--- src/rtl/boot_loader_if.sv ---
// Byte-stream ingress plus RAM write port and boot status for the program loader.
// Latency: n/a (signal bundle only).
// Backpressure: in_ready is driven by the loader; the RAM side never stalls.
interface boot_loader_if #(
  parameter int WIDTH = 16
) ();
  logic [7:0]       in_data;
  logic             in_valid;
  logic             in_ready;
  logic [WIDTH-1:0] mem_addr;
  logic [WIDTH-1:0] mem_data;
  logic             mem_we;
  logic             cpu_hold;
  logic             done;
  logic             error;

  // Upstream byte source and RAM/CPU observer side.
  modport master (
    output in_data, in_valid,
    input  in_ready, mem_addr, mem_data, mem_we, cpu_hold, done, error
  );

  // Loader side.
  modport slave (
    input  in_data, in_valid,
    output in_ready, mem_addr, mem_data, mem_we, cpu_hold, done, error
  );
endinterface

--- src/rtl/boot_loader.sv ---
// Power-up program loader: parses SYNC/ADDR/LEN/DATA/CSUM frames and writes words into RAM.
// Latency: mem_we asserts the cycle after the edge that accepts a word's last byte.
// Backpressure: in_ready is low only after a good load (DONE); otherwise every byte is accepted.
module boot_loader #(
  parameter int         WIDTH   = 16,
  parameter logic [7:0] SYNC    = 8'hA5,
  parameter int         TIMEOUT = 1024
) (
  input logic       clk,
  input logic       reset,
  boot_loader_if.slave bus
);

  localparam int              BPW       = WIDTH / 8;
  localparam int              TW        = (TIMEOUT > 1) ? $clog2(TIMEOUT) : 1;
  localparam logic [TW-1:0]   IDLE_LAST = TW'(TIMEOUT - 1);
  localparam logic [0:0]      LAST_BYTE = 1'(BPW - 1);

  typedef enum logic [2:0] {
    S_IDLE,
    S_ADDR,
    S_LEN,
    S_DATA,
    S_CSUM,
    S_DONE,
    S_ERR
  } state_t;

  state_t r_state;
  state_t w_next;

  logic [0:0]       r_bcnt;      // byte position inside the current multi-byte field
  logic [WIDTH-1:0] r_word;      // partially assembled field
  logic [WIDTH-1:0] r_addr;      // next RAM write address
  logic [WIDTH-1:0] r_cnt;       // words still to be received
  logic [7:0]       r_sum;       // running data-byte checksum
  logic [TW-1:0]    r_idle;      // idle cycles since last accepted byte
  logic             r_mem_we;
  logic [WIDTH-1:0] r_mem_addr;
  logic [WIDTH-1:0] r_mem_data;

  logic             w_rdy;
  logic             w_acc;
  logic             w_is_sync;
  logic             w_last_byte;
  logic             w_active;
  logic             w_timeout;
  logic [WIDTH-1:0] w_asm;

  // Ready depends on state only, so it never combinationally follows in_valid.
  assign w_rdy       = (r_state != S_DONE);
  assign w_acc       = bus.in_valid & w_rdy;
  assign w_is_sync   = (bus.in_data == SYNC);
  assign w_last_byte = (r_bcnt == LAST_BYTE);
  assign w_active    = (r_state == S_ADDR) || (r_state == S_LEN) ||
                       (r_state == S_DATA) || (r_state == S_CSUM);
  assign w_timeout   = (TIMEOUT != 0) && w_active && !w_acc && (r_idle == IDLE_LAST);

  assign bus.in_ready = w_rdy;
  assign bus.mem_we   = r_mem_we;
  assign bus.mem_addr = r_mem_addr;
  assign bus.mem_data = r_mem_data;
  assign bus.cpu_hold = (r_state != S_DONE);
  assign bus.done     = (r_state == S_DONE);
  assign bus.error    = (r_state == S_ERR);

  // Drop the incoming byte into its little-endian slot of the field being assembled.
  always_comb begin
    w_asm = r_word;
    for (int b = 0; b < BPW; b++) begin
      if (int'(r_bcnt) == b) begin
        w_asm[8*b +: 8] = bus.in_data;
      end
    end
  end

  // State register.
  always_ff @(posedge clk or negedge reset) begin
    if (!reset) begin
      r_state <= S_IDLE;
    end else begin
      r_state <= w_next;
    end
  end

  // Frame parser next-state; a timeout overrides any hold in an in-frame state.
  always_comb begin
    w_next = r_state;
    case (r_state)
      S_IDLE: begin
        if (w_acc && w_is_sync) w_next = S_ADDR;
      end
      S_ADDR: begin
        if (w_acc && w_last_byte) w_next = S_LEN;
      end
      S_LEN: begin
        if (w_acc && w_last_byte) w_next = (w_asm == '0) ? S_CSUM : S_DATA;
      end
      S_DATA: begin
        if (w_acc && w_last_byte && (r_cnt == WIDTH'(1))) w_next = S_CSUM;
      end
      S_CSUM: begin
        if (w_acc) w_next = (bus.in_data == r_sum) ? S_DONE : S_ERR;
      end
      S_DONE: begin
        w_next = S_DONE;
      end
      S_ERR: begin
        if (w_acc && w_is_sync) w_next = S_ADDR;
      end
      default: begin
        w_next = S_IDLE;
      end
    endcase
    if (w_timeout) w_next = S_ERR;
  end

  // Idle counter: runs only inside a frame and restarts on every accepted byte.
  always_ff @(posedge clk or negedge reset) begin
    if (!reset) begin
      r_idle <= '0;
    end else if (!w_active || w_acc) begin
      r_idle <= '0;
    end else begin
      r_idle <= r_idle + TW'(1);
    end
  end

  // Field assembly, checksum, address/count tracking and the one-cycle write strobe.
  always_ff @(posedge clk or negedge reset) begin
    if (!reset) begin
      r_bcnt     <= '0;
      r_word     <= '0;
      r_addr     <= '0;
      r_cnt      <= '0;
      r_sum      <= '0;
      r_mem_we   <= 1'b0;
      r_mem_addr <= '0;
      r_mem_data <= '0;
    end else begin
      r_mem_we <= 1'b0;
      if (w_acc) begin
        case (r_state)
          S_IDLE, S_ERR: begin
            if (w_is_sync) begin
              r_sum  <= '0;
              r_bcnt <= '0;
            end
          end
          S_ADDR: begin
            r_word <= w_asm;
            r_bcnt <= w_last_byte ? 1'b0 : r_bcnt + 1'b1;
            if (w_last_byte) r_addr <= w_asm;
          end
          S_LEN: begin
            r_word <= w_asm;
            r_bcnt <= w_last_byte ? 1'b0 : r_bcnt + 1'b1;
            if (w_last_byte) r_cnt <= w_asm;
          end
          S_DATA: begin
            r_word <= w_asm;
            r_sum  <= r_sum + bus.in_data;
            r_bcnt <= w_last_byte ? 1'b0 : r_bcnt + 1'b1;
            if (w_last_byte) begin
              r_mem_we   <= 1'b1;
              r_mem_addr <= r_addr;
              r_mem_data <= w_asm;
              r_addr     <= r_addr + WIDTH'(1);
              r_cnt      <= r_cnt - WIDTH'(1);
            end
          end
          default: begin
          end
        endcase
      end
    end
  end

endmodule
--- src/flat_wrapper.sv ---
// flat-port wrapper written by rule: the top's interface ports become plain ports
module boot_loader_flat 
#(
  parameter int         WIDTH   = 16,
  parameter logic [7:0] SYNC    = 8'hA5,
  parameter int         TIMEOUT = 1024
)
  (clk, reset, bus_in_data, bus_in_valid, bus_in_ready, bus_mem_addr, bus_mem_data, bus_mem_we, bus_cpu_hold, bus_done, bus_error);
  boot_loader_if #(.WIDTH(WIDTH)) bus_i ();
  input logic clk;
  input logic reset;
  input wire logic [$bits(bus_i.in_data)-1:0] bus_in_data;
  input wire logic [$bits(bus_i.in_valid)-1:0] bus_in_valid;
  output wire logic [$bits(bus_i.in_ready)-1:0] bus_in_ready;
  output wire logic [$bits(bus_i.mem_addr)-1:0] bus_mem_addr;
  output wire logic [$bits(bus_i.mem_data)-1:0] bus_mem_data;
  output wire logic [$bits(bus_i.mem_we)-1:0] bus_mem_we;
  output wire logic [$bits(bus_i.cpu_hold)-1:0] bus_cpu_hold;
  output wire logic [$bits(bus_i.done)-1:0] bus_done;
  output wire logic [$bits(bus_i.error)-1:0] bus_error;
  assign bus_i.in_data = bus_in_data;
  assign bus_i.in_valid = bus_in_valid;
  assign bus_in_ready = bus_i.in_ready;
  assign bus_mem_addr = bus_i.mem_addr;
  assign bus_mem_data = bus_i.mem_data;
  assign bus_mem_we = bus_i.mem_we;
  assign bus_cpu_hold = bus_i.cpu_hold;
  assign bus_done = bus_i.done;
  assign bus_error = bus_i.error;
  boot_loader #(.WIDTH(WIDTH), .SYNC(SYNC), .TIMEOUT(TIMEOUT)) u_core (.clk(clk), .reset(reset), .bus(bus_i));
endmodule
--- config.mk ---
export PLATFORM = ihp-sg13g2
export DESIGN_NAME = boot_loader_flat
export DESIGN_NICKNAME = d
export VERILOG_FILES = /design/src/rtl/boot_loader_if.sv /design/src/rtl/boot_loader.sv /design/src/flat_wrapper.sv
export SDC_FILE = /design/constraint.sdc
export NUM_CORES = 1
export LEC_CHECK = 0
export BUFFER_PORTS_ARGS = -buffer_cell sg13g2_buf_4
export CAP_MARGIN = 20
export CORE_AREA = 30 30 237 240
export CTS_BUF_LIST = sg13g2_buf_8 sg13g2_buf_16
export DETAILED_ROUTE_END_ITERATION = 8
export DIE_AREA = 0 0 267 270
export GPL_TIMING_DRIVEN = 0
export RECOVER_POWER = 25
export SLEW_MARGIN = 20
export SYNTH_ARGS = -nofsm -noshare
export SYNTH_HDL_FRONTEND = slang
export SYNTH_SLANG_ARGS = --single-unit
export TNS_END_PERCENT = 30
--- constraint.sdc ---
create_clock -name clk -period 1.35 [get_ports clk]
set_input_delay 0 -clock clk [delete_from_list [all_inputs] [get_ports clk]]
set_output_delay 0 -clock clk [all_outputs]
set_load 0.005 [all_outputs]
==> results of run 1 <==
==> final cells by class <==
type | count | area, µm²
timing repair buffer | 136 | 1520
inverter | 25 | 138
clock buffer | 17 | 749
clock inverter | 9 | 49.0
buffer | 42 | 381
multi-input combinational | 438 | 4700
fill | 2844 | 30300
sequential | 103 | 5060
==> synthesized netlist by cell type (7+ instances only) <==
library cell | count | area share [%]
sg13g2_and2_1 | 11 | 0.98
sg13g2_o21ai_1 | 60 | 5.4
sg13g2_xor2_1 | 13 | 1.9
sg13g2_buf_2 | 11 | 0.98
sg13g2_a21oi_1 | 56 | 5.0
sg13g2_xnor2_1 | 10 | 1.4
sg13g2_nor2b_1 | 9 | 0.80
sg13g2_nand2_1 | 44 | 3.1
sg13g2_nor2_1 | 64 | 4.6
sg13g2_buf_1 | 38 | 2.7
sg13g2_dfrbpq_1 | 103 | 50
sg13g2_or2_1 | 10 | 0.89
sg13g2_nand3_1 | 17 | 1.5
sg13g2_inv_1 | 25 | 1.3
sg13g2_nor4_1 | 7 | 0.75
sg13g2_nor3_1 | 14 | 1.3
sg13g2_a22oi_1 | 18 | 1.9
sg13g2_a21o_1 | 15 | 1.9
sg13g2_nand4_1 | 13 | 1.4
sg13g2_mux2_1 | 48 | 8.6
==> worst max-delay path by stage <==
stage,cells past startpoint,to,start,slack (ns)
finish,9,u_core.r_state[0],u_core.r_bcnt,-0.05
CTS,9,u_core.r_state[1],u_core.r_cnt[2],-0.07
global placement,7,u_core.r_cnt[0],u_core.r_state[0],-0.24
global route,8,u_core.r_state[0],u_core.r_cnt[3],-0.15
detailed placement,11,u_core.bus.mem_data[15],u_core.r_state[1],-0.47
floorplan,8,u_core.r_state[1],u_core.r_idle[2],0.006
==> registers in the layout, summed over array words and instances (netlist names) <==
name	cells
u_core.bus.mem_addr	16
u_core.bus.mem_data	16
u_core.bus.mem_we	1
u_core.r_addr	16
u_core.r_bcnt	1
u_core.r_cnt	16
u_core.r_idle	10
u_core.r_state	3
u_core.r_sum	8
u_core.r_word	16
==> cell families after synthesis <==
kind of cell,after synthesis
xor gates and xnor gates,23
AOI/OAI and AO/OA,154
DFF,103
buffers and inverters,75
muxes,48
and+or+nand+nor,213
==> timing repair <==
action,4_1_cts,5_1_grt
setup endpoints to repair,84,73
endpoints found under the hold margin,2,0
setup buffers,15,29
resized for setup,57,47
pin swaps,15,25
hold buffers,2,0
==> metal layers <==
metal	share of wire (%)	GRT usage, %	vias up
Metal5	0	0	-
Metal2	50	10.5	2398
Metal1	-	-	2520
Metal3	46	7.24	150
Metal4	3.9	0.126	0
==> metrics by stage <==
| step | instances | TNS (ns) | instance area, µm² | util, % | setup WS (ns) |
|---|---|---|---|---|---|
| final | 770 | -0.109 | 12600 | 29.4 | -0.0469 |
| after CTS | 747 | -0.351 | 12200 | 28.5 | -0.0674 |
| after global placement | 656 | -7.35 | 10700 | 25.0 | -0.237 |
| after global routing | 770 | -0.683 | 12600 | 29.4 | -0.146 |
| after detailed placement | 707 | -22.49 | 11100 | 25.9 | -0.465 |
| after floorplan | 616 | 0 | 10200 | - | 0.00610 |
==> worst register-to-register path: cells and delay by family, from the launching register on <==
family / cells / stage delay, ns
AOI/OAI and AO/OA: 4 / 0.59
and+or+nand+nor: 3 / 0.34
DFF: 1 / 0.19
buffers and inverters: 2 / 0.17
==> power by group through the flow <==
stage / clock [W] / sequential, W / combinational (W)
2_1_floorplan: 0 / 0.00640 / 0.00262
3_3_place_gp: 0 / 0.00657 / 0.00405
3_5_place_dp: 0 / 0.00658 / 0.00429
4_1_cts: 0.00276 / 0.00656 / 0.00462
5_1_grt: 0.00288 / 0.00676 / 0.00532
6_report: 0.00273 / 0.00664 / 0.00482
==> qor.txt, run 1 <==
Status: complete, but fails checks
Worst path slowest cell: sg13g2_a221oi_1
Number of nets in the final layout: 774
Metal4 wire len: 947 µm
Tap cell count: 0
Die Area: 0.0721 mm²
Launching element type of the critical path: register
Half-perimeter wire length after placement: 18200 µm
Synth-to-Final Area Change: 24.1%
Root buf cell: sg13g2_buf_8
Maximum number of pins on one net before global-route repair: 17
Number of buffers and inverters on the critical path: 2
Total track usage: 4.39%
Std-Cell Rows: 55
Number of cells on the worst hold path: 3
CTS clk-pin slew, worst paths: 0.03 ns
Clock buffers created by TritonCTS: 17
Wire length of the first global-routing pass: 36100 µm
Failing checks: fanout limit, setup timing
Vias in the first global route: 5022
Number of routed nets with antenna violations: 0
Clock group share of total power: 19.2%
Largest delay share family, worst path: compound AO/OA/AOI/OAI gates
Reg2Reg Setup Slack: -0.05 ns
Pins over their fanout limit: 1
Logic gate share of total power: 34.0%
TritonCTS clock tree: built
Max-slew headroom at the worst pin: 85.7%
Power Total: 0.0142 W
Setup violations, final: 3
Area fraction in compound gates after synthesis: 14.9%
Reg2reg end: u_core.r_state[0]
Chip Width: 267 µm
Startpoint of the tightest hold check path: bus_in_data[6]
Placeable core region: 0.0429 mm²
Net Count, Synth: 627
Highest achievable clock rate: 716 MHz
Final Cycle Share: 103%
Share of synthesized area occupied by flip-flops and latches: 49.7%
Depth of the worst register-to-register path: 9
Required time at the worst-slack endpoint: 1.54 ns
Post-synthesis register bit count: 103
Pins Over Slew Limit: 0
Count of input and output buffers: 40
Post-route worst setup slack: -0.0469 ns
Metal2 wire length: 12200 µm
Most used cells in the layout excluding fill and tap cells: sg13g2_dfrbpq_1, sg13g2_buf_1, sg13g2_o21ai_1
Leftover overflow at the end of global routing: 0
Xor and xnor fraction of the mapped netlist area: 3.29%
Floorplan die height: 270 µm
Cell count after synthesis: 616
Post-detailed-route via-to-cell ratio: 6.58
Setup repair after global routing missed its margin: true
Peak ir drop on the vdd network: 17900 µV
Worst stage delay on the critical path: 0.25 ns
Crit path time final: 1.40 ns
Final hold violation count: 0
Distinct cell type count of the synthesized netlist: 29
Part of the power in registers: 46.8%
Ratio of cells with drive above 1 in the final layout: 18.2%
Combined area of all synthesized cells: 0.0102 mm²
Total of warnings raised by yosys: 1
Fraction of power spent switching nets: 28.4%
# DRC: 0
Critical Path, Cell by Cell: buf_2 > buf_1 > nor4_1 > nand3b_1 > a221oi_1 > a21oi_1 > o21ai_1 > nor4_2 > a21o_1
Reported leakage power: 1970 nW
Main synth FF type: sg13g2_dfrbpq_1
Most common cell after layout, fill and taps aside: sg13g2_dfrbpq_1
Share of synthesized cell area in and, or, nand and nor gates: 18.4%
Synthesized area divided by synthesized cell count: 16.5 µm²
Clock sink total: 103
Initial antenna violation count: 0
Worst min path class: input port to register
Clock latency of the later-clocked register in the worst-skew pair: 0.30 ns
Total I/O pin count: 48
DRT Pass-1 Iters: 4
Combinational family with the most area after synthesis: simple AND/OR/NAND/NOR gates
Highest net fanout along the worst path: 2
Start-to-end type of the worst setup path: register to register
Measured slew at the worst slew-check pin: 0.357 ns
Data arrival time of the critical path: 1.59 ns
Largest buffer count on any clock path: 2
Internal Power: 0.0102 W
Endpoint, Worst Hold: u_core.r_sum[6]
Overall routed net length: 24300 µm
DR iter-0 viols: 337
DR WL Metal3: 11100 µm
Worst hold slack: 0.0298 ns
Startpoint of the lowest-slack register-to-register path: u_core.r_bcnt
Final setup skew: 0.00537 ns
CTS H-Tree Depth: 4
Diodes inserted: 0
Post-synthesis mux area share: 8.58%
Starting utilization of the core area: 23.7%
Vias: 5068
CP endpoint kind: register
GPL Wtd Cong: 0.495
Routed wirelength normalized by instance count: 31.5 µm
Cell area power density: 1130 mW/mm²
NetSw: 0.00402 W
Number of max-cap violations: 0
(Power assumes the default switching activity.)
==> inputs of run 2 (changes only) <==
--- a/config.mk
+++ b/config.mk
@@ -5,12 +5,12 @@
 export SDC_FILE = /design/constraint.sdc
 export NUM_CORES = 1
 export LEC_CHECK = 0
-export BUFFER_PORTS_ARGS = -buffer_cell sg13g2_buf_4
 export CAP_MARGIN = 20
-export CORE_AREA = 30 30 237 240
+export CORE_AREA = 20 20 227 230
 export CTS_BUF_LIST = sg13g2_buf_8 sg13g2_buf_16
 export DETAILED_ROUTE_END_ITERATION = 8
-export DIE_AREA = 0 0 267 270
+export DIE_AREA = 0 0 247 250
+export DONT_BUFFER_PORTS = 1
 export GPL_TIMING_DRIVEN = 0
 export RECOVER_POWER = 25
 export SLEW_MARGIN = 20
==> qor.txt, run 2 (synthesis results as in run 1) <==
Pins over their fanout limit: 3
Total I/O pin count: 48
Max-slew headroom at the worst pin: 71.8%
Die Area: 0.0618 mm²
Failing checks: fanout limit, setup timing
Placeable core region: 0.0421 mm²
Reg2Reg Setup Slack: -0.09 ns
Wire length of the first global-routing pass: 34300 µm
Maximum number of pins on one net before global-route repair: 104
Start-to-end type of the worst setup path: register to register
Std-Cell Rows: 54
Total track usage: 4.95%
Chip Width: 247 µm
Diodes inserted: 0
Final hold violation count: 0
Final Cycle Share: 107%
CP most frequent cell: sg13g2_and4_1
Worst stage delay on the critical path: 0.20 ns
Reported leakage power: 1960 nW
Largest buffer count on any clock path: 2
Data arrival time of the critical path: 1.62 ns
GPL Wtd Cong: 0.479
Overall routed net length: 23200 µm
Number of max-cap violations: 0
Highest achievable clock rate: 694 MHz
Required time at the worst-slack endpoint: 1.53 ns
Clock buffers created by TritonCTS: 17
Final Instance Count excl. Fillers: 708
Launching element type of the critical path: register
Final setup skew: 0.00616 ns
Measured slew at the worst slew-check pin: 0.707 ns
Root buf cell: sg13g2_buf_8
Post-detailed-route via-to-cell ratio: 6.78
CTS clk-pin slew, worst paths: 0.03 ns
Tap cell count: 0
Peak ir drop on the vdd network: 11900 µV
# DRC: 0
Count of input and output buffers: 0
Post-route worst setup slack: -0.0918 ns
Setup repair after global routing missed its margin: true
Setup violations, final: 3
Routed wirelength normalized by instance count: 32.8 µm
Cells after DPL: 650
Starting utilization of the core area: 24.1%
Half-perimeter wire length after placement: 16600 µm
Pins Over Slew Limit: 0
TritonCTS clock tree: built
Highest net fanout along the worst path: 4
Clock sink total: 103
CP endpoint kind: register
Cell area power density: 1140 mW/mm²
CTS H-Tree Depth: 4
Vias in the first global route: 4691
Most used cells in the layout excluding fill and tap cells: sg13g2_dfrbpq_1, sg13g2_buf_1, sg13g2_nor2_1, sg13g2_o21ai_1, sg13g2_a21oi_1
Most common cell after layout, fill and taps aside: sg13g2_dfrbpq_1
Ratio of cells with drive above 1 in the final layout: 14.1%
Status: complete, but fails checks
Leftover overflow at the end of global routing: 0
Clock latency of the later-clocked register in the worst-skew pair: 0.30 ns
Initial antenna violation count: 0
Synth-to-Final Area Change: 16.5%
Crit path time final: 1.44 ns
Number of routed nets with antenna violations: 0
Number of nets in the final layout: 712
TNS Setup: -0.179 ns
DRT Pass-1 Iters: 4
Worst min path class: input port to register
Critical Path, Cell by Cell: and4_1 > and3_1 > buf_2 > and4_1 > and4_2 > o21ai_1 > buf_4 > nor4_2 > a21o_1
Floorplan die height: 250 µm
Worst path slowest cell: sg13g2_dfrbpq_2
Vias: 4797
DR iter-0 viols: 267
[run 2: cell types whose count changed in the layout (fill, tap and decap cells not counted), moves of 2 or more]
| cell | before | now |
|---|---|---|
| sg13g2_a21oi_1 | 49 | 51 |
| sg13g2_a21oi_2 | 7 | 5 |
| sg13g2_buf_1 | 89 | 68 |
| sg13g2_buf_4 | 47 | 12 |
| sg13g2_buf_8 | 12 | 9 |
| sg13g2_dlygate4sd2_1 | 4 | 0 |
| sg13g2_nand2_1 | 44 | 42 |
| sg13g2_nand2_2 | 0 | 2 |
| sg13g2_nor2_1 | 58 | 60 |
| sg13g2_nor2_2 | 6 | 4 |
[run 2: area by class of cell]
cell class	instances	area, µm²
clock buffers	17	749
flip-flops and latches	103	5060
repair buffers	75	771
plain buffers	41	361
clock inverters	9	49.0
multi-input cells	438	4700
inverters	25	136
fillers	2808	30300
[run 2: per-stage QoR]
| step | cell area [µm²] | worst slack [ns] | hold slack (ns) | total power (W) | utilization [%] |
|---|---|---|---|---|---|
| floorplan | 10200 | 0.00610 | 0.0970 | 0.00902 | - |
| global placement | 10200 | -0.244 | 0.177 | 0.0100 | 24.1 |
| detailed placement | 10400 | -0.422 | 0.178 | 0.0103 | 24.7 |
| CTS | 11500 | -0.0566 | -0.0907 | 0.0133 | 27.4 |
| global route | 11800 | -0.164 | 0.0148 | 0.0143 | 28.1 |
| finish | 11800 | -0.0918 | 0.0290 | 0.0135 | 28.1 |
[run 2: timing repair]
action	in CTS	in global routing
endpoints found under the setup margin	87	77
pin swaps	14	17
setup buffers	21	15
hold buffers	2	3
resized for setup	54	39
hold endpoints to repair	69	57
[run 2: final timing paths]
path	from	end	cells past startpoint
worst max-delay path	u_core.r_idle[0]	u_core.r_state[0]	9
worst min-delay path	bus_in_data[6]	u_core.r_sum[6]	3
worst max register to register	u_core.r_idle[0]	u_core.r_state[0]	9
worst min register to register	u_core.r_idle[0]	u_core.r_idle[0]	1
max in group asynchronous	reset	u_core.bus.mem_data[0]	3
min in group asynchronous	reset	u_core.r_cnt[1]	2
[run 2: power by group]
part	internal, W	switching [W]
Clock	0.00179	0.000928
Sequential	0.00596	0.000762
Combinational	0.00189	0.00221
[run 2: layer usage]
layer   GRT usage, %  part of all wire, %  wire length [µm]
Metal2          12.6                   52             12200
Metal3          7.57                   44             10100
Metal4         0.285                  4.0               923
Metal5             0                0.043                10
[run 2: worst max-delay path: cells and delay by family (launching register included)]
kind / cells / cell delay, ns
compound gates: 2 / 0.19
buf+inv: 2 / 0.20
simple gates: 5 / 0.72
flops: 1 / 0.20
==> inputs of run 3 (changes only) <==
--- a/config.mk
+++ b/config.mk
@@ -6,10 +6,10 @@
 export NUM_CORES = 1
 export LEC_CHECK = 0
 export CAP_MARGIN = 20
-export CORE_AREA = 20 20 227 230
+export CORE_AREA = 20 20 223 226
 export CTS_BUF_LIST = sg13g2_buf_8 sg13g2_buf_16
 export DETAILED_ROUTE_END_ITERATION = 8
-export DIE_AREA = 0 0 247 250
+export DIE_AREA = 0 0 243 246
 export DONT_BUFFER_PORTS = 1
 export GPL_TIMING_DRIVEN = 0
 export RECOVER_POWER = 25
==> qor.txt, run 3 (synthesis results as in run 1) <==
# DRC: 0
Clock sink total: 103
Required time at the worst-slack endpoint: 1.53 ns
Ratio of cells with drive above 1 in the final layout: 14.7%
Initial antenna violation count: 0
Wire length of the first global-routing pass: 34800 µm
Number of nets in the final layout: 733
Crit path time final: 1.46 ns
CTS H-Tree Depth: 4
Worst hold slack: 0.0353 ns
Diodes inserted: 0
Most used cells in the layout excluding fill and tap cells: sg13g2_dfrbpq_1, sg13g2_buf_1, sg13g2_o21ai_1
Number of buffers and inverters on the critical path: 1
Leftover overflow at the end of global routing: 0
Critical Path, Cell by Cell: nor4_2 > nand3_1 > or2_1 > a221oi_1 > o21ai_1 > buf_2 > nor4_2 > a21o_1
Peak ir drop on the vdd network: 15600 µV
Floorplan die height: 246 µm
Std-Cell Rows: 53
Post-detailed-route via-to-cell ratio: 6.77
Highest net fanout along the worst path: 4
Start-to-end type of the worst setup path: register to register
DR iter-0 viols: 259
Measured slew at the worst slew-check pin: 0.576 ns
Vias in the first global route: 4793
Total of fill cells in the finished design: 2667
Vias: 4937
CTS clk-pin slew, worst paths: 0.03 ns
Clock buffers created by TritonCTS: 17
TritonCTS clock tree: built
Cells after DPL: 650
Tap cell count: 0
Setup repair after global routing missed its margin: true
Post-route worst setup slack: -0.111 ns
Launching element type of the critical path: register
Status: complete, but fails checks
Die Area: 0.0598 mm²
Placeable core region: 0.0406 mm²
Routed wirelength normalized by instance count: 32.0 µm
Root buf cell: sg13g2_buf_8
Final Instance Count excl. Fillers: 729
Final hold violation count: 0
Half-perimeter wire length after placement: 16400 µm
Count of input and output buffers: 0
Number of routed nets with antenna violations: 0
DRT Pass-1 Iters: 5
Number of max-cap violations: 0
Reported leakage power: 1850 nW
Clock latency of the later-clocked register in the worst-skew pair: 0.30 ns
Final Cycle Share: 108%
Final setup skew: 0.00666 ns
Synth-to-Final Area Change: 19.1%
Most common cell after layout, fill and taps aside: sg13g2_dfrbpq_1
Highest achievable clock rate: 684 MHz
Maximum number of pins on one net before global-route repair: 104
Max-slew headroom at the worst pin: 77.0%
Cell area power density: 1140 mW/mm²
Overall routed net length: 23300 µm
Starting utilization of the core area: 25.0%
Failing checks: fanout limit, setup timing
CP endpoint kind: register
Largest buffer count on any clock path: 2
Chip Width: 243 µm
CP most frequent cell: sg13g2_nor4_2
Pins Over Slew Limit: 0
GPL Wtd Cong: 0.473
Data arrival time of the critical path: 1.64 ns
Pins over their fanout limit: 3
Setup violations, final: 5
Total I/O pin count: 48
Largest delay share family, worst path: simple AND/OR/NAND/NOR gates
Worst stage delay on the critical path: 0.22 ns
Worst path slowest cell: sg13g2_a221oi_1
Total track usage: 5.07%
Worst min path class: input port to register
==> run 3: cell types whose count changed in the layout (fill, tap and decap cells not counted), moves of 2 or more <==
cell | before | now
sg13g2_buf_8 | 9 | 16
sg13g2_buf_4 | 12 | 8
sg13g2_nor2_1 | 60 | 58
sg13g2_nor2_2 | 4 | 6
sg13g2_buf_1 | 68 | 84
==> run 3: cell type report <==
cell class	instances	area [µm²]	area share, %
multi-input cells	438	4710	39.0
flip-flops and latches	103	5060	41.9
clock inverters	9	49.0	0.405
plain buffers	42	403	3.33
inverters	25	136	1.13
repair buffers	95	978	8.09
clock buffers	17	749	6.20
==> run 3: routing by layer <==
metal	vias up	track usage (%)	wire (µm)
Metal1	2441	-	-
Metal2	2322	13.0	12200
Metal3	174	7.67	10000
Metal4	0	0.150	1100
Metal5	-	0	0
==> run 3: through the flow <==
stage	power [W]	utilization, %	worst slack (ns)	instance area, µm²	setup TNS, ns
after floorplan	0.00902	-	0.00610	10200	0
after global placement	0.0101	25.0	-0.245	10200	-6.79
after detailed placement	0.0103	25.6	-0.440	10400	-21.06
after CTS	0.0134	28.8	-0.114	11700	-0.265
after global routing	0.0145	29.8	-0.211	12100	-4.65
final	0.0138	29.8	-0.111	12100	-0.416
==> run 3: tightest hold or removal path: stages <==
cell and delay [ns]:
sg13g2_buf_1 0.13, sg13g2_nand4_1 0.07, sg13g2_nand4_1 0.09
==> run 3: path summary, 6_finish.rpt <==
| kind | startpoint | to | slack [ns] | cells after the start |
|---|---|---|---|---|
| worst max-delay path | u_core.r_cnt[2] | u_core.r_state[0] | -0.11 | 8 |
| worst min-delay path | bus_in_data[6] | u_core.r_sum[6] | 0.04 | 3 |
| worst max register to register | u_core.r_cnt[2] | u_core.r_state[0] | -0.11 | 8 |
| worst min register to register | u_core.r_cnt[9] | u_core.r_cnt[9] | 0.29 | 2 |
| max in group asynchronous | reset | u_core.bus.mem_addr[9] | 0 | 3 |
| min in group asynchronous | reset | u_core.r_cnt[10] | 0.77 | 2 |
==> run 3: timing repair <==
action / 4_1_cts / 5_1_grt
hold buffers: 3 / 3
pin swaps: 14 / 26
cloned: 0 / 0
setup endpoints to repair: 83 / 81
hold endpoints to repair: 95 / 67
setup buffers: 29 / 27
resized for setup: 61 / 49
==> run 3: where the power goes <==
| part | switching [W] | internal [W] | total, W |
|---|---|---|---|
| sequential | 0.000765 | 0.00596 | 0.00673 |
| clock | 0.000934 | 0.00179 | 0.00273 |
| combinational | 0.00226 | 0.00204 | 0.00430 |
